## config.mk

```make
export PLATFORM = asap7
export DESIGN_NAME = pipeline_controller
export DESIGN_NICKNAME = d
export VERILOG_FILES = /design/src/rtl/pipeline_controller.sv
export SDC_FILE = /design/constraint.sdc
export NUM_CORES = 1
export LEC_CHECK = 0
export ABC_CLOCK_PERIOD_IN_PS = 1047
export BUFFER_PORTS_ARGS = -buffer_cell BUFx3_ASAP7_75t_R
export CAP_MARGIN = 20
export CORE_ASPECT_RATIO = 1.75
export CORE_MARGIN = 1
export CORE_UTILIZATION = 45
export CORNER = WC
export CTS_CLUSTER_DIAMETER = 15
export DETAILED_ROUTE_END_ITERATION = 16
export GPL_TIMING_DRIVEN = 0
export PLACE_DENSITY = 0.7
export SLEW_MARGIN = 10
export SYNTH_ARGS = -nofsm -noshare
export SYNTH_HDL_FRONTEND = slang
export SYNTH_SLANG_ARGS = --single-unit
```

## constraint.sdc

```tcl
# times in ps, capacitances in fF
create_clock -name clk_i -period 1047 [get_ports clk_i]
set_clock_uncertainty 15 [all_clocks]
set_input_delay 314.1 -clock clk_i [delete_from_list [all_inputs] [get_ports clk_i]]
set_output_delay 314.1 -clock clk_i [all_outputs]
set_load 5 [all_outputs]
```

## src/rtl/pipeline_controller.sv

```systemverilog
// rtl/pipeline_controller.sv - pipeline hazard, branch-flush and data-memory wait controller
//
// Decides each cycle whether the front end advances, bubbles or flushes, and
// freezes the back end while a data-memory access is outstanding. A memory
// access that is not acknowledged within TIMEOUT wait cycles parks the
// controller in a sticky error state that only reset leaves.
//
// Parameters:
//   TIMEOUT         maximum MEM_WAIT cycles before ERROR (1..255)
// Ports:
//   clk_i           clock, all state changes on the rising edge
//   rst_i           synchronous active-high reset
//   IDEX_MemRead_i  instruction in EX is a load
//   IDEX_Rd_i       destination register of the instruction in EX
//   IFID_Rs1_i      rs1 of the instruction in ID
//   IFID_Rs2_i      rs2 of the instruction in ID
//   Branch_i        branch in ID resolved taken
//   MemAccess_i     instruction in MEM performs a load/store
//   mem_ack_i       data memory completes the access this cycle
//   PCWrite_o       PC update enable
//   IFID_Write_o    IF/ID update enable
//   NoOp_o          insert bubble into ID/EX
//   Flush_o         squash the instruction held in IF/ID
//   Stall_o         freeze ID/EX, EX/MEM and MEM/WB
//   mem_req_o       data-memory request strobe
//   err_o           sticky memory-timeout flag (registered)
//   stall_cnt_o     saturating count of cycles with PCWrite_o low (registered)

module pipeline_controller #(
    parameter int unsigned TIMEOUT = 255
) (
    input  logic        clk_i,
    input  logic        rst_i,
    input  logic        IDEX_MemRead_i,
    input  logic [4:0]  IDEX_Rd_i,
    input  logic [4:0]  IFID_Rs1_i,
    input  logic [4:0]  IFID_Rs2_i,
    input  logic        Branch_i,
    input  logic        MemAccess_i,
    input  logic        mem_ack_i,
    output logic        PCWrite_o,
    output logic        IFID_Write_o,
    output logic        NoOp_o,
    output logic        Flush_o,
    output logic        Stall_o,
    output logic        mem_req_o,
    output logic        err_o,
    output logic [15:0] stall_cnt_o
);

    typedef enum logic [1:0] {
        ST_RUN      = 2'd0,
        ST_MEM_WAIT = 2'd1,
        ST_ERROR    = 2'd2
    } state_e;

    // Wait-counter value on which an unacknowledged access gives up.
    localparam logic [7:0] WAIT_LAST = 8'(TIMEOUT - 1);

    state_e      state_q, state_d;
    logic [7:0]  wait_cnt_q, wait_cnt_d;
    logic        err_q, err_d;
    logic [15:0] stall_cnt_q, stall_cnt_d;

    logic load_use;
    logic mem_stall;

    always_comb begin
        // A load writing x0 never creates a real dependency.
        load_use  = IDEX_MemRead_i && (IDEX_Rd_i != 5'd0) &&
                    ((IDEX_Rd_i == IFID_Rs1_i) || (IDEX_Rd_i == IFID_Rs2_i));
        mem_stall = MemAccess_i && !mem_ack_i;

        state_d      = state_q;
        wait_cnt_d   = wait_cnt_q;
        err_d        = err_q;
        PCWrite_o    = 1'b1;
        IFID_Write_o = 1'b1;
        NoOp_o       = 1'b0;
        Flush_o      = 1'b0;
        Stall_o      = 1'b0;
        mem_req_o    = 1'b0;

        if (rst_i) begin
            // Hold the front end and feed bubbles while reset is asserted.
            PCWrite_o    = 1'b0;
            IFID_Write_o = 1'b0;
            NoOp_o       = 1'b1;
        end else begin
            case (state_q)
                ST_RUN: begin
                    mem_req_o = MemAccess_i;
                    if (mem_stall) begin
                        // Memory stall overrides load-use and branch handling;
                        // both get re-evaluated once the access completes.
                        Stall_o      = 1'b1;
                        PCWrite_o    = 1'b0;
                        IFID_Write_o = 1'b0;
                        state_d      = ST_MEM_WAIT;
                        wait_cnt_d   = 8'd0;
                    end else if (load_use) begin
                        // Bubble; a taken branch in ID is held until the
                        // hazard clears so its flush is not lost.
                        PCWrite_o    = 1'b0;
                        IFID_Write_o = 1'b0;
                        NoOp_o       = 1'b1;
                    end else if (Branch_i) begin
                        Flush_o = 1'b1;
                    end
                end
                ST_MEM_WAIT: begin
                    mem_req_o    = 1'b1;
                    Stall_o      = 1'b1;
                    PCWrite_o    = 1'b0;
                    IFID_Write_o = 1'b0;
                    if (mem_ack_i) begin
                        state_d    = ST_RUN;
                        wait_cnt_d = 8'd0;
                    end else if (wait_cnt_q == WAIT_LAST) begin
                        state_d    = ST_ERROR;
                        wait_cnt_d = 8'd0;
                        err_d      = 1'b1;
                    end else begin
                        wait_cnt_d = wait_cnt_q + 8'd1;
                    end
                end
                ST_ERROR: begin
                    Stall_o      = 1'b1;
                    PCWrite_o    = 1'b0;
                    IFID_Write_o = 1'b0;
                    err_d        = 1'b1;
                end
                default: begin
                    state_d    = ST_RUN;
                    wait_cnt_d = 8'd0;
                end
            endcase
        end

        stall_cnt_d = stall_cnt_q;
        if (!rst_i && !PCWrite_o && (stall_cnt_q != 16'hFFFF)) begin
            stall_cnt_d = stall_cnt_q + 16'd1;
        end
    end

    always_ff @(posedge clk_i) begin
        if (rst_i) begin
            state_q     <= ST_RUN;
            wait_cnt_q  <= 8'd0;
            err_q       <= 1'b0;
            stall_cnt_q <= 16'd0;
        end else begin
            state_q     <= state_d;
            wait_cnt_q  <= wait_cnt_d;
            err_q       <= err_d;
            stall_cnt_q <= stall_cnt_d;
        end
    end

    assign err_o       = err_q;
    assign stall_cnt_o = stall_cnt_q;

endmodule

```

=== Word-level counts from Yosys, hierarchy flattened ===
Cells that the tools add are included.

* Register bits: 27
* Latch bits: 0
* Bits in writable memories: 0
* Bits in read-only memories: 0
* Bits of input ports: 21
* Output and inout port bits: 23
* Memories: 0

* $add $sub $neg: 2
* Multiply operators: 0
* Divide/modulo/power cells: 0
* $lt $le $gt $ge: 0
* Eq/ne operators: 10
* Shift-type cells: 0
* Muxes and demuxes: 29
* Bitwise gates (word level): 1
* Reductions and logical operators: 16

{| class="wikitable"
|+ Operators with widths
! cell !! number
|-
| $mux 8 || 3
|-
| $pmux 8 s3 || 1
|-
| $mux 1 || 17
|-
| $add 16x1->16 const B || 1
|-
| $ne 16x16->1 const B || 1
|-
| $eq 5x5->1 || 2
|-
| $add 8x1->8 const B || 1
|-
| $eq 8x8->1 const B || 1
|-
| $pmux 1 s2 || 4
|-
| $mux 2 || 3
|-
| $ne 2x2->1 const B || 3
|-
| $pmux 2 s3 || 1
|-
| $reduce_and 3->1 || 2
|-
| $logic_and 1x1->1 || 5
|-
| $reduce_bool 5->1 || 1
|-
| $logic_not 1->1 || 3
|-
| $ne 3x3->1 const B || 1
|-
| $eq 2x1->1 const B || 1
|-
| $eq 2x2->1 const B || 1
|-
| $logic_not 2->1 || 1
|-
| $reduce_and 2->1 || 1
|-
| $reduce_bool 2->1 || 1
|-
| $reduce_or 2->1 || 1
|-
| $logic_or 1x1->1 || 1
|-
| $not 1->1 || 1
|}

=== Longest topological paths before layout ===
Gate-level depths: netlist (run 1).

* Depth after elaboration: 10
* Mapped depth: 9

=== Least setup slack after synthesis (run 1) ===
No wires, ideal clock.

* Path type: input to output
* From: in IFID_Rs2_i[1]
* To: out PCWrite_o
* Data arrival time: 611.5 ps
* Setup slack: 106.4 ps
* Cell stages on the path: 6
* Cells stage by stage: XOR2x2 > OR5x1 > AO21x2 > AND2x2 > OA21x2 > BUFx2

* Cells in the longest elaborated chain, start to end: 7

{| class="wikitable"
|+ RTL lines
! what !! RTL line !! text
|-
| start: declaration || 37 || <nowiki>input logic [4:0] IFID_Rs2_i,</nowiki>
|-
| $eq 5x5->1 || 71 || <nowiki>((IDEX_Rd_i == IFID_Rs1_i) || (IDEX_Rd_i == IFID_Rs2_i));</nowiki>
|-
| $logic_or 1x1->1 || 71 ||
|-
| $logic_and 1x1->1 || 70 || <nowiki>load_use = IDEX_MemRead_i && (IDEX_Rd_i != 5'd0) &&</nowiki>
|-
| $mux 1 (2 in a row) || -- ||
|-
| $pmux 1 s2 || -- ||
|-
| $mux 1 || -- ||
|-
| end: declaration || 41 || <nowiki>output logic PCWrite_o,</nowiki>
|}

No other way between the ends.

=== Final worst setup path (run 1) ===
* From: in IDEX_Rd_i[0]
* To: out PCWrite_o

* Cells in the longest elaborated chain, start to end: 7
* Elaborated cells on any way between the ends: 10

{| class="wikitable"
|+ RTL lines
! what !! RTL line !! text
|-
| start: declaration || 35 || <nowiki>input logic [4:0] IDEX_Rd_i,</nowiki>
|-
| $eq 5x5->1 / $reduce_bool 5->1 (equally long branches) || 71, 70 ||
|-
| $logic_or 1x1->1 / $logic_and 1x1->1 (equally long branches) || 71, 70 ||
|-
| $logic_and 1x1->1 (*) || 70 ||
|-
| $mux 1 (*) || 101 || <nowiki>end else if (load_use) begin</nowiki>
|-
| $mux 1 (*) || 93 || <nowiki>if (mem_stall) begin</nowiki>
|-
| $pmux 1 s2 (*) || 90 || <nowiki>case (state_q)</nowiki>
|-
| $mux 1 (*) || 84 || <nowiki>if (rst_i) begin</nowiki>
|}

Mark *: on every way between the ends. The rest lies on a longest branch, timed or not.

==> results of run 1 <==
[path summary, 6_finish.rpt]
kind | from | end | slack (ps) | cells past startpoint
min reg2reg | err_o$_SDFFE_PP0P_ | err_o$_SDFFE_PP0P_ | 65 | 1
max | IDEX_Rd_i[0] | PCWrite_o | 70 | 8
min | err_o$_SDFFE_PP0P_ | err_o$_SDFFE_PP0P_ | 65 | 1
max reg2reg | stall_cnt_o[0]$_SDFFE_PP0P_ | stall_cnt_o[12]$_SDFFE_PP0P_ | 525 | 6
[metrics by stage]
step	worst slack [ps]	power, W	utilization [%]	instance area [um^2]
floorplan	106.4	0.00003196	-	23.15
global placement	68.96	0.00003496	58.88	28.90
detailed placement	68.97	0.00003498	58.88	28.90
CTS	68.68	0.00004405	59.48	29.19
global route	62.09	0.00004507	59.48	29.19
finish	69.88	0.00004391	59.48	29.19
[placed cells by master, fill, tap and decap left out, drive strengths merged, types with 2 or more instances in the layout]
master | synthesis | layout
BUF | 13 | 60
DFFHQN | 27 | 27
INV | 25 | 25
XOR2 | 14 | 14
OR3 | 11 | 11
OAI21 | 10 | 10
AND3 | 10 | 10
OR4 | 10 | 10
AO21 | 8 | 8
OR5 | 7 | 7
AND2 | 7 | 7
NOR2 | 7 | 7
OA21 | 7 | 7
OA211 | 6 | 6
OR2 | 5 | 5
NAND2 | 4 | 4
AOI21 | 3 | 3
AOI211 | 3 | 3
NOR3 | 2 | 2
XNOR2 | 2 | 2
[state kept, by name, summed over array words and instances, names as in the netlist]
| name | flops |
|---|---|
| err_o | 1 |
| stall_cnt_o | 16 |
| state_q | 2 |
| wait_cnt_q | 8 |
[worst max-delay path, cell delays in order]
cell and delay (ps):
BUFx3_ASAP7_75t_R 26, XOR2x2_ASAP7_75t_R 39, OR5x1_ASAP7_75t_R 72, AO21x2_ASAP7_75t_R 51, AND2x2_ASAP7_75t_R 42, OA21x2_ASAP7_75t_R 39
BUFx2_ASAP7_75t_R 29, BUFx3_ASAP7_75t_R 34
[metal layers]
layer | global-route usage (%) | up-vias | part of all wire, %
M1 | - | 717 | -
M2 | 10.07 | 912 | 32
M3 | 13.71 | 73 | 53
M4 | 1.513 | 44 | 4.2
M5 | 4.445 | 0 | 10
M6 | 0 | 0 | 0
M7 | 0 | - | 0
[logic make-up after synthesis]
kind of cell | after synthesis | share of synthesized area [%]
AND/OR/NAND/NOR | 64 | 26.39
flip-flops | 27 | 34.01
XOR/XNOR | 16 | 11.15
buffers and inverters | 38 | 9.509
AO/OA/AOI/OAI | 38 | 18.95
[power by group]
| part | total (W) | leakage (nW) | internal (W) | switching (W) |
|---|---|---|---|---|
| registers | 0.0000248 | 68.2 | 0.0000243 | 0.000000455 |
| clock network | 0.00000999 | 3.77 | 0.00000305 | 0.00000694 |
| logic | 0.00000913 | 321 | 0.00000474 | 0.00000406 |
[area by class of cell]
| type | count | area share, % |
|---|---|---|
| Clock buffer | 4 | 0.9990 |
| Tap cell | 68 | 6.793 |
| Inverter | 25 | 3.746 |
| Sequential cell | 27 | 26.97 |
| Timing Repair Buffer | 43 | 12.89 |
| Buffer | 13 | 3.796 |
| Multi-Input combinational cell | 118 | 44.81 |
==> results.rst, run 1 <==
.. list-table::
   :header-rows: 1

   * - Metric
     - Value
   * - Share of final-layout standard cells stronger than drive strength 1
     - between 40% and 50%
   * - H-tree depth reported by CTS
     - 1
   * - Path type of the worst min-delay path
     - reg -> reg
   * - Starting Density
     - approximately 47%
   * - Number of cells produced by synthesis
     - between 150 and 200
   * - Final weighted congestion in routability-driven placement
     - between 0.5 and 0.6
   * - Synthesized area per cell
     - around 0.13 um^2
   * - # fillers
     - 290
   * - M3 Wirelength
     - roughly 230 um
   * - Unique cell type count in the Yosys netlist
     - 26
   * - Tightest hold margin
     - roughly 65 ps
   * - Number of setup buffers added after CTS
     - 0
   * - Dominant cells by area after synthesis
     - DFFHQNx1_ASAP7_75t_R (34%), XOR2x2_ASAP7_75t_R (9.7%), OAI21x1_ASAP7_75t_R (5.0%), INVx1_ASAP7_75t_R (4.7%), OR4x1_ASAP7_75t_R (4.4%)
   * - Clk buf depth
     - 2
   * - Routed length on M4
     - 18 um
   * - Tmin final
     - 977.1 ps
   * - Post-synthesis net count
     - 204
   * - Post-synthesis cell area
     - roughly 23 um^2
   * - Synth top cells by count
     - DFFHQNx1_ASAP7_75t_R (27), INVx1_ASAP7_75t_R (25), XOR2x2_ASAP7_75t_R (14)
   * - Worst vdd rail ir drop
     - ~0.85 mV
   * - Count of instances resized after the clock tree is built
     - 0
   * - Row Count
     - 34
   * - Quantity of hold-fixing buffers added after cts
     - 0
   * - Crit share post-route
     - 93.33%
   * - Count of max-cap constraint violations
     - 0
   * - Layout overhead on the synthesized area
     - 26.07%
   * - Root buffer selected by CTS
     - BUFx2_ASAP7_75t_R
   * - DRC violation total after the first TritonRoute iteration
     - 28
   * - Slew at the pin closest to its max-slew limit
     - roughly 93 ps
   * - Global-route total usage across every layer
     - under 10%
   * - Leakage power
     - 393.2 nW
   * - Run status
     - finished, final reports clean
   * - Sequential share of the synthesized area
     - about a third
   * - Wire length of the first global-routing pass
     - a little over 700 um
   * - Vias per Instance
     - 5.859
   * - Count of synthesis-stage warnings from yosys
     - 1
   * - Insertion delay to the later sink of the worst-skew pair
     - 76 ps
   * - Worst Setup Start Kind
     - input pin
   * - Worst setup path category
     - in -> out
   * - Port Buf Inserts
     - 43
   * - Clock-pin slew of the registers on the worst-case setup and hold paths
     - slightly below 70 ps
   * - Max-slew violations
     - 0
   * - Primary FF master, synth
     - DFFHQNx1_ASAP7_75t_R
   * - Storage cell area
     - 7.873 um^2
   * - Crit. End Element
     - primary output
   * - Via Count
     - ~1,700
   * - Leading cell type by number of instances after synthesis
     - DFFHQNx1_ASAP7_75t_R
   * - Number of synthesized register bits
     - 27
   * - Unrepaired setup endpoints after global routing
     - false
   * - Number of search-and-repair iterations in the first detailed-routing pass
     - 2
   * - Number of global-route vias before repair
     - ~1,800
   * - WL M2
     - ~140 um
   * - CP Data Required Time
     - between 700 and 800 ps
   * - Net count of the finished layout
     - between 200 and 300
   * - Pwr dens
     - 1504 nW/um^2
   * - Die Wd
     - 7.422 um
   * - Proportion of register bits with asynchronous set or reset after synthesis
     - 0%
   * - Antenna violation net count after detailed routing
     - 0
   * - TritonCTS clock tree
     - done
   * - Final std cells w/o fill
     - ~300
   * - Number of sinks on the clock net
     - 27
   * - Fmax
     - slightly above 1 GHz
   * - Worst-path maximum fanout
     - 6
   * - Aggregate routed wire length
     - ~430 um
   * - Die height
     - 11.49 um
   * - Placed Instances
     - slightly below 300
   * - Residual DRC count
     - 0
   * - Top-level port count
     - 44
   * - Overflow after GRT
     - 0
   * - Number of endpoints with negative hold slack in the final report
     - 0
   * - Remaining max-slew budget at the tightest pin
     - between 70% and 80%
   * - Total negative slack
     - 0 ps
   * - Final-report setup violation count
     - 0
   * - Critical path data arrival time
     - approximately 650 ps
   * - Number of clock buffers inserted by TritonCTS
     - 3
   * - Area of the core
     - around 49 um^2
   * - Cell type contributing the most total cell area after synthesis
     - DFFHQNx1_ASAP7_75t_R
   * - Overall die area
     - 85.27 um^2
   * - Post-DP HPWL
     - 356.6 um
   * - Inserted Diodes
     - 0
   * - Maximum number of pins on one net before global-route repair
     - 15
   * - Post-detailed-route wirelength per cell
     - 1.446 um
   * - Multi-input gate area in the final layout
     - roughly 13 um^2
   * - Post-synth top area share
     - 34.01%
Power figures use the tool's default switching activity.
==> inputs of run 2 (changes only) <==
--- a/config.mk
+++ b/config.mk
@@ -7,11 +7,12 @@
 export LEC_CHECK = 0
 export ABC_CLOCK_PERIOD_IN_PS = 1047
 export BUFFER_PORTS_ARGS = -buffer_cell BUFx3_ASAP7_75t_R
-export CAP_MARGIN = 20
+export CAP_MARGIN = 15
 export CORE_ASPECT_RATIO = 1.75
 export CORE_MARGIN = 1
 export CORE_UTILIZATION = 45
 export CORNER = WC
+export CTS_BUF_LIST = BUFx4_ASAP7_75t_R BUFx8_ASAP7_75t_R
 export CTS_CLUSTER_DIAMETER = 15
 export DETAILED_ROUTE_END_ITERATION = 16
 export GPL_TIMING_DRIVEN = 0
==> run 2 against run 1 <==
Global-route usage barely moved; sequential cell count stayed put; first-iteration DRC count is 29% lower; clock power increased by 23%; combinational power about the same; via count is 0.34% lower; routed wire length decreased by 0.46%; core utilization rose by 0.24 points; critical path type unchanged; critical endpoint unchanged; largest cell class unchanged; highest routed layer unchanged.
==> results.rst, run 2 (synthesized netlist as in run 1, its figures left out) <==
.. list-table::
   :header-rows: 1

   * - Metric
     - Value
   * - Global-route total usage across every layer
     - 6.153% (was 6.145%)
   * - Routed length on M4
     - 20 um (was 18 um)
   * - TritonCTS clock tree
     - done (unchanged)
   * - Area of the core
     - 49.08 um^2 (unchanged)
   * - Inserted Diodes
     - 0 (unchanged)
   * - Library cell appearing most often on the critical path
     - BUFx3_ASAP7_75t_R (unchanged)
   * - Max-slew violations
     - 0 (unchanged)
   * - Clk buf depth
     - 2 (unchanged)
   * - Overflow after GRT
     - 0 (unchanged)
   * - Storage cell area
     - 7.873 um^2 (unchanged)
   * - Commonest cells after routing, fill and taps aside
     - BUFx3_ASAP7_75t_R (44), DFFHQNx1_ASAP7_75t_R (27), INVx1_ASAP7_75t_R (25) (unchanged)
   * - DRC violation total after the first TritonRoute iteration
     - 20 (was 28)
   * - Multi-input gate area in the final layout
     - 13.08 um^2 (unchanged)
   * - Crit share post-route
     - 93.34% (was 93.33%)
   * - Row Count
     - 34 (unchanged)
   * - Overall die area
     - 85.27 um^2 (unchanged)
   * - Starting Density
     - 47.18% (unchanged)
   * - Worst Setup Start Kind
     - input pin (unchanged)
   * - Maximum number of pins on one net before global-route repair
     - 15 (unchanged)
   * - WL M2
     - 135 um (was 139 um)
   * - Cell at the slowest stage of the critical path
     - OR5x1_ASAP7_75t_R (unchanged)
   * - Fmax
     - 1.023 GHz (about the same)
   * - Final weighted congestion in routability-driven placement
     - 0.5418 (unchanged)
   * - Layout overhead on the synthesized area
     - 26.57% (was 26.07%)
   * - Number of sinks on the clock net
     - 27 (unchanged)
   * - Pwr dens
     - 1577 nW/um^2 (was 1504 nW/um^2)
   * - Aggregate routed wire length
     - 429 um (was 431 um)
   * - Insertion delay to the later sink of the worst-skew pair
     - 78 ps (was 76 ps)
   * - Total negative slack
     - 0 ps (unchanged)
   * - Flop-to-flop setup slack
     - 534 ps (was 525 ps)
   * - Crit path buf inv count
     - 3 (unchanged)
   * - Root buffer selected by CTS
     - BUFx4_ASAP7_75t_R (was BUFx2_ASAP7_75t_R)
   * - Post-DP HPWL
     - 356.6 um (unchanged)
   * - Largest register FFs
     - 16 (unchanged)
   * - RR Endpoint
     - stall_cnt_o[12]$_SDFFE_PP0P_ (unchanged)
   * - Antenna violation net count after detailed routing
     - 0 (unchanged)
   * - Leakage power
     - 396.0 nW (was 393.2 nW)
   * - Critical hold path startpoint
     - err_o$_SDFFE_PP0P_ (unchanged)
   * - Number of global-route vias before repair
     - 1,807 (was 1,809)
   * - Worst setup path category
     - in -> out (unchanged)
   * - Cell Chain, Critical Path
     - BUFx3 > XOR2x2 > OR5x1 > AO21x2 > AND2x2 > OA21x2 > BUFx2 > BUFx3 (unchanged)
   * - # fillers
     - 293 (was 290)
   * - Number of setup buffers added after CTS
     - 0 (unchanged)
   * - Net count of the finished layout
     - 252 (unchanged)
   * - Residual DRC count
     - 0 (unchanged)
   * - Number of clock buffers inserted by TritonCTS
     - 3 (unchanged)
   * - Quantity of hold-fixing buffers added after cts
     - 0 (unchanged)
   * - Port Buf Inserts
     - 43 (unchanged)
   * - Path type of the worst min-delay path
     - reg -> reg (unchanged)
   * - Tmin final
     - 977.3 ps (was 977.1 ps)
   * - Worst-path maximum fanout
     - 6 (unchanged)
   * - M3 Wirelength
     - 229 um (unchanged)
   * - Remaining max-slew budget at the tightest pin
     - 70.57% (was 70.94%)
   * - Count of max-cap constraint violations
     - 0 (unchanged)
   * - Worst vdd rail ir drop
     - 0.9324 mV (was 0.8514 mV)
   * - Slew at the pin closest to its max-slew limit
     - 94.18 ps (was 92.99 ps)
   * - Crit. End Element
     - primary output (unchanged)
   * - PnR Total Power
     - 0.00004622 W (was 0.00004391 W)
   * - Clock-pin slew of the registers on the worst-case setup and hold paths
     - 41 ps (was 67 ps)
   * - Run status
     - finished, final reports clean (unchanged)
   * - Post-detailed-route wirelength per cell
     - 1.440 um (was 1.446 um)
   * - CP Data Required Time
     - 718 ps (about the same)
   * - Via Count
     - 1,740 (was 1,746)
   * - Wire length of the first global-routing pass
     - 711 um (was 710 um)
   * - Unrepaired setup endpoints after global routing
     - false (unchanged)
   * - Number of endpoints with negative hold slack in the final report
     - 0 (unchanged)
   * - Highest routing layer actually used
     - M5 (unchanged)
   * - Final-report setup violation count
     - 0 (unchanged)
   * - Crit-path max cell delay
     - 72 ps (about the same)
   * - Worst reg-to-reg path cell count
     - 6 (unchanged)
   * - Kind of cell adding the most delay to the critical path
     - simple AND/OR/NAND/NOR gates (unchanged)
   * - Count of instances resized after the clock tree is built
     - 0 (unchanged)
   * - Hold Path Stages
     - 1 (unchanged)
   * - Worst Hold End
     - err_o$_SDFFE_PP0P_ (unchanged)
   * - H-tree depth reported by CTS
     - 1 (unchanged)
   * - Top-level port count
     - 44 (unchanged)
   * - Worst r2r src
     - stall_cnt_o[0]$_SDFFE_PP0P_ (unchanged)
   * - Commonest non-fill, non-tap cell in the layout
     - BUFx3_ASAP7_75t_R (unchanged)
   * - Number of search-and-repair iterations in the first detailed-routing pass
     - 2 (unchanged)
   * - Die Wd
     - 7.422 um (unchanged)
   * - Die height
     - 11.49 um (unchanged)
   * - Critical path data arrival time
     - 648 ps (about the same)
   * - Vias per Instance
     - 5.839 (was 5.859)
   * - Share of final-layout standard cells stronger than drive strength 1
     - 44.35% (unchanged)
run 2: cell types whose count changed in the layout (fill, tap and decap cells not counted):
| cell | before | now |
|---|---|---|
| BUFx2_ASAP7_75t_R | 14 | 10 |
| BUFx4_ASAP7_75t_R | 0 | 4 |
run 2: final cells by class:
type | instances | share of cell area (%)
Buffer | 13 | 3.781
Clock buffer | 4 | 1.393
Inverter | 25 | 3.731
Multi-Input combinational cell | 118 | 44.63
Sequential cell | 27 | 26.87
Tap cell | 68 | 6.766
Timing Repair Buffer | 43 | 12.84
run 2: per-layer routing:
metal	up-vias	global-route usage (%)
M6	0	0
M2	901	10.03
M5	0	4.445
M3	81	13.78
M4	42	1.513
M1	716	-
M7	-	0
run 2: power breakdown:
part | switching [W] | leakage, nW | internal [W] | total, W
registers | 0.000000459 | 68.2 | 0.0000242 | 0.0000248
clock network | 0.00000694 | 6.60 | 0.00000540 | 0.0000123
logic | 0.00000405 | 321 | 0.00000474 | 0.00000912
run 2: worst max-delay path by stage:
stage / start / to / slack [ps] / depth (start not counted)
CTS: IDEX_Rd_i[0] / PCWrite_o / 69 / 8
global placement: IDEX_Rd_i[0] / PCWrite_o / 69 / 8
finish: IDEX_Rd_i[0] / PCWrite_o / 70 / 8
floorplan: IFID_Rs2_i[1] / PCWrite_o / 106 / 6
global route: IDEX_Rd_i[1] / PCWrite_o / 62 / 8
detailed placement: IDEX_Rd_i[0] / PCWrite_o / 69 / 8
run 2: through the flow:
stage	std cells	hold WS (ps)	utilization (%)	cell area (um^2)	worst slack, ps
global route	298	68.59	59.71	29.31	62.09
global placement	294	63.66	58.88	28.90	68.96
CTS	298	66.71	59.71	29.31	68.68
finish	298	65.71	59.71	29.31	69.71
detailed placement	294	66.54	58.88	28.90	68.97
floorplan	183	61.29	-	23.15	106.4
==> inputs of run 3 (changes only) <==
--- a/config.mk
+++ b/config.mk
@@ -5,18 +5,18 @@
 export SDC_FILE = /design/constraint.sdc
 export NUM_CORES = 1
 export LEC_CHECK = 0
+export ABC_AREA = 1
 export ABC_CLOCK_PERIOD_IN_PS = 1047
 export BUFFER_PORTS_ARGS = -buffer_cell BUFx3_ASAP7_75t_R
 export CAP_MARGIN = 15
 export CORE_ASPECT_RATIO = 1.75
 export CORE_MARGIN = 1
-export CORE_UTILIZATION = 45
+export CORE_UTILIZATION = 40
 export CORNER = WC
 export CTS_BUF_LIST = BUFx4_ASAP7_75t_R BUFx8_ASAP7_75t_R
 export CTS_CLUSTER_DIAMETER = 15
 export DETAILED_ROUTE_END_ITERATION = 16
 export GPL_TIMING_DRIVEN = 0
-export PLACE_DENSITY = 0.7
 export SLEW_MARGIN = 10
 export SYNTH_ARGS = -nofsm -noshare
 export SYNTH_HDL_FRONTEND = slang
==> run 3 against run 2 <==
Critical path depth rose by 2; clock power rose by 3%; critical path type unchanged; register-to-register slack improved by 17 ps; global-route usage fell by 0.13 points; maximum frequency rose by 3.1%; final cell count rose by 22%; largest power group unchanged; synthesized cell count rose by 29%.
==> results.rst, run 3 <==
.. list-table::
   :header-rows: 1

   * - Metric
     - Value
   * - Run status
     - finished, final reports clean (unchanged)
   * - Number of setup buffers added after CTS
     - 0 (unchanged)
   * - Number of search-and-repair iterations in the first detailed-routing pass
     - 2 (unchanged)
   * - Root buffer selected by CTS
     - BUFx4_ASAP7_75t_R (unchanged)
   * - Final-report setup violation count
     - 0 (unchanged)
   * - Launching instance or port of the critical path
     - IDEX_Rd_i[4] (was IDEX_Rd_i[0])
   * - Remaining max-slew budget at the tightest pin
     - 62.12% (was 70.57%)
   * - TritonCTS clock tree
     - done (unchanged)
   * - Post-DP HPWL
     - 439.6 um (was 356.6 um)
   * - Unique cell type count in the Yosys netlist
     - 28 (was 26)
   * - Post-synthesis net count
     - 257 (was 204)
   * - Post-synthesis cell area
     - 29.06 um^2 (was 23.15 um^2)
   * - Area of the core
     - 70.54 um^2 (was 49.08 um^2)
   * - Worst r2r src
     - stall_cnt_o[0]$_SDFFE_PP0P_ (unchanged)
   * - Cell type contributing the most total cell area after synthesis
     - DFFHQNx1_ASAP7_75t_R (unchanged)
   * - Leading cell type by number of instances after synthesis
     - INVx1_ASAP7_75t_R (was DFFHQNx1_ASAP7_75t_R)
   * - H-tree depth reported by CTS
     - 1 (unchanged)
   * - Net count of the finished layout
     - 304 (was 252)
   * - Worst vdd rail ir drop
     - 0.4256 mV (was 0.9324 mV)
   * - Crit. End Element
     - primary output (unchanged)
   * - Path type of the worst min-delay path
     - reg -> reg (unchanged)
   * - Global-route total usage across every layer
     - 6.025% (was 6.153%)
   * - Leakage power
     - 465.5 nW (was 396.0 nW)
   * - Inserted Diodes
     - 0 (unchanged)
   * - Largest register FFs
     - 16 (unchanged)
   * - Insertion delay to the later sink of the worst-skew pair
     - 79 ps (was 78 ps)
   * - Die height
     - 13.27 um (was 11.49 um)
   * - Crit share post-route
     - 90.53% (was 93.34%)
   * - Clk buf depth
     - 2 (unchanged)
   * - Sequential share of the synthesized area
     - 27.09% (was 34.01%)
   * - Fmax
     - 1.055 GHz (was 1.023 GHz)
   * - Flop-to-flop setup slack
     - 550 ps (was 534 ps)
   * - Max-slew violations
     - 0 (unchanged)
   * - Tmin final
     - 947.9 ps (was 977.3 ps)
   * - Starting Density
     - 41.19% (was 47.18%)
   * - Number of cells produced by synthesis
     - 236 (was 183)
   * - Number of synthesized register bits
     - 27 (unchanged)
   * - RR Endpoint
     - stall_cnt_o[9]$_SDFFE_PP0P_ (was stall_cnt_o[12]$_SDFFE_PP0P_)
   * - Top-level port count
     - 44 (unchanged)
   * - Routed length on M4
     - 26 um (was 20 um)
   * - Residual DRC count
     - 0 (unchanged)
   * - Final weighted congestion in routability-driven placement
     - 0.5067 (was 0.5418)
   * - Critical path data arrival time
     - 619 ps (was 648 ps)
   * - Worst Hold End
     - stall_cnt_o[15]$_SDFFE_PP0P_ (was err_o$_SDFFE_PP0P_)
   * - Slew at the pin closest to its max-slew limit
     - 121.2 ps (was 94.18 ps)
   * - Via Count
     - 1,989 (was 1,740)
   * - Hold Path Stages
     - 1 (unchanged)
   * - Number of sinks on the clock net
     - 27 (unchanged)
   * - Layout overhead on the synthesized area
     - 22.28% (was 26.57%)
   * - Proportion of register bits with asynchronous set or reset after synthesis
     - 0% (unchanged)
   * - Row Count
     - 41 (was 34)
   * - Clock-pin slew of the registers on the worst-case setup and hold paths
     - 43 ps (was 41 ps)
   * - DRC violation total after the first TritonRoute iteration
     - 23 (was 20)
   * - Post-synth top area share
     - 27.09% (was 34.01%)
   * - Count of max-cap constraint violations
     - 0 (unchanged)
   * - Total negative slack
     - 0 ps (unchanged)
   * - Worst Setup Start Kind
     - input pin (unchanged)
   * - Die Wd
     - 8.442 um (was 7.422 um)
   * - Port Buf Inserts
     - 42 (was 43)
   * - Synthesized area per cell
     - 0.1231 um^2 (was 0.1265 um^2)
   * - Post-detailed-route wirelength per cell
     - 1.423 um (was 1.440 um)
   * - Aggregate routed wire length
     - 518 um (was 429 um)
   * - Unrepaired setup endpoints after global routing
     - false (unchanged)
   * - Maximum number of pins on one net before global-route repair
     - 15 (unchanged)
   * - Critical hold path startpoint
     - stall_cnt_o[15]$_SDFFE_PP0P_ (was err_o$_SDFFE_PP0P_)
   * - Commonest non-fill, non-tap cell in the layout
     - BUFx3_ASAP7_75t_R (unchanged)
   * - Worst reg-to-reg path cell count
     - 10 (was 6)
   * - Dominant cells by area after synthesis
     - DFFHQNx1_ASAP7_75t_R (27%), XOR2x2_ASAP7_75t_R (10%), AOI21x1_ASAP7_75t_R (8.4%), OAI21x1_ASAP7_75t_R (6.4%), NOR2x1_ASAP7_75t_R (6.3%) (was DFFHQNx1_ASAP7_75t_R (34%), XOR2x2_ASAP7_75t_R (9.7%), OAI21x1_ASAP7_75t_R (5.0%), INVx1_ASAP7_75t_R (4.7%), OR4x1_ASAP7_75t_R (4.4%))
   * - Tightest hold margin
     - 64.28 ps (was 65.71 ps)
   * - Commonest cells after routing, fill and taps aside
     - BUFx3_ASAP7_75t_R (42), INVx1_ASAP7_75t_R (29), DFFHQNx1_ASAP7_75t_R (27) (was BUFx3_ASAP7_75t_R (44), DFFHQNx1_ASAP7_75t_R (27), INVx1_ASAP7_75t_R (25))
   * - Pwr dens
     - 1362 nW/um^2 (was 1577 nW/um^2)
   * - Overflow after GRT
     - 0 (unchanged)
   * - Count of instances resized after the clock tree is built
     - 0 (unchanged)
   * - WL M2
     - 168 um (was 135 um)
   * - Worst setup path category
     - in -> out (unchanged)
   * - Quantity of hold-fixing buffers added after cts
     - 0 (unchanged)
   * - Synth top cells by count
     - INVx1_ASAP7_75t_R (29), DFFHQNx1_ASAP7_75t_R (27), AOI21x1_ASAP7_75t_R (21), NOR2x1_ASAP7_75t_R (21), XOR2x2_ASAP7_75t_R (19) (was DFFHQNx1_ASAP7_75t_R (27), INVx1_ASAP7_75t_R (25), XOR2x2_ASAP7_75t_R (14))
   * - Overall die area
     - 112.1 um^2 (was 85.27 um^2)
   * - CP Data Required Time
     - 718 ps (about the same)
   * - # fillers
     - 417 (was 293)
   * - Primary FF master, synth
     - DFFHQNx1_ASAP7_75t_R (unchanged)
   * - Number of clock buffers inserted by TritonCTS
     - 3 (unchanged)
   * - Number of endpoints with negative hold slack in the final report
     - 0 (unchanged)
   * - Post-Route Utilization
     - 50.37% (was 59.71%)
   * - Wire length of the first global-routing pass
     - 876 um (was 711 um)
   * - Share of final-layout standard cells stronger than drive strength 1
     - 42.55% (was 44.35%)
   * - Number of global-route vias before repair
     - 2,074 (was 1,807)
   * - M3 Wirelength
     - 290 um (was 229 um)
   * - Antenna violation net count after detailed routing
     - 0 (unchanged)
   * - Count of synthesis-stage warnings from yosys
     - 1 (unchanged)
   * - Vias per Instance
     - 5.464 (was 5.839)
   * - Worst-path maximum fanout
     - 3 (was 6)
-- run 3: changes by cell type in the layout (fill, tap and decap cells not counted), moves of 5 or more --
cell / change
INVx2_ASAP7_75t_R: +7
NOR2x1_ASAP7_75t_R: +14
OR5x1_ASAP7_75t_R: -7
OAI21x1_ASAP7_75t_R: +6
NAND2x1_ASAP7_75t_R: +13
OR3x1_ASAP7_75t_R: -5
OR4x1_ASAP7_75t_R: -8
XOR2x2_ASAP7_75t_R: +5
AOI21x1_ASAP7_75t_R: +18
NAND2x2_ASAP7_75t_R: +11
AND2x2_ASAP7_75t_R: +6
-- run 3: how the worst max path moves through the flow --
stage	slack, ps	endpoint	cells past startpoint
finish	99	PCWrite_o	10
floorplan	118	PCWrite_o	8
global placement	96	PCWrite_o	10
CTS	95	PCWrite_o	10
global route	84	PCWrite_o	10
detailed placement	95	PCWrite_o	10
-- run 3: routing by layer --
| layer | share of wire (%) | GRT usage (%) | vias to the layer above |
|---|---|---|---|
| M3 | 56 | 13.95 | 66 |
| M1 | - | - | 838 |
| M2 | 32 | 10.95 | 1051 |
| M6 | 0 | 0 | 0 |
| M4 | 5.0 | 1.599 | 34 |
| M7 | 0 | 0 | - |
| M5 | 6.4 | 2.463 | 0 |
-- run 3: cells by family (layout without fill, tap and decap cells) --
kind of cell,Yosys count,in the layout,synth area share [%]
and+or+nand+nor,92,92,32.92
AOI/OAI and AO/OA,51,51,19.52
buffers and inverters,45,91,8.881
DFF,27,27,27.09
xor gates and xnor gates,21,21,11.59
-- run 3: report_power, final --
part	internal, W	switching, W
clock network	0.00000540	0.00000732
logic	0.00000481	0.00000574
registers	0.0000242	0.000000425
-- run 3: final cells by class --
class	count	area, um^2	share of cell area [%]
Multi-Input combinational cell	164	18.60	52.36
Sequential cell	27	7.873	22.16
Timing Repair Buffer	42	3.674	10.34
Tap cell	82	2.391	6.730
Inverter	38	1.881	5.293
Buffer	7	0.6998	1.970
Clock buffer	4	0.4082	1.149
-- run 3: through the flow --
stage	instance area [um^2]	worst slack, ps	cells	total power (W)
detailed placement	35.12	95.17	360	0.00003685
global placement	35.12	96.17	360	0.00003681
finish	35.53	99.13	364	0.00004838
global route	35.53	83.82	364	0.00005020
floorplan	29.06	118.0	236	0.00003370
CTS	35.53	94.59	364	0.00004887
-- run 3: critical path: stages --
cell                 delay [ps]
BUFx3_ASAP7_75t_R            26
XOR2x2_ASAP7_75t_R           50
NOR2x1_ASAP7_75t_R           20
NAND3x1_ASAP7_75t_R          26
AOI21x1_ASAP7_75t_R          27
INVx1_ASAP7_75t_R            17
AND3x1_ASAP7_75t_R           41
AO21x1_ASAP7_75t_R           33
BUFx2_ASAP7_75t_R            31
BUFx3_ASAP7_75t_R            33
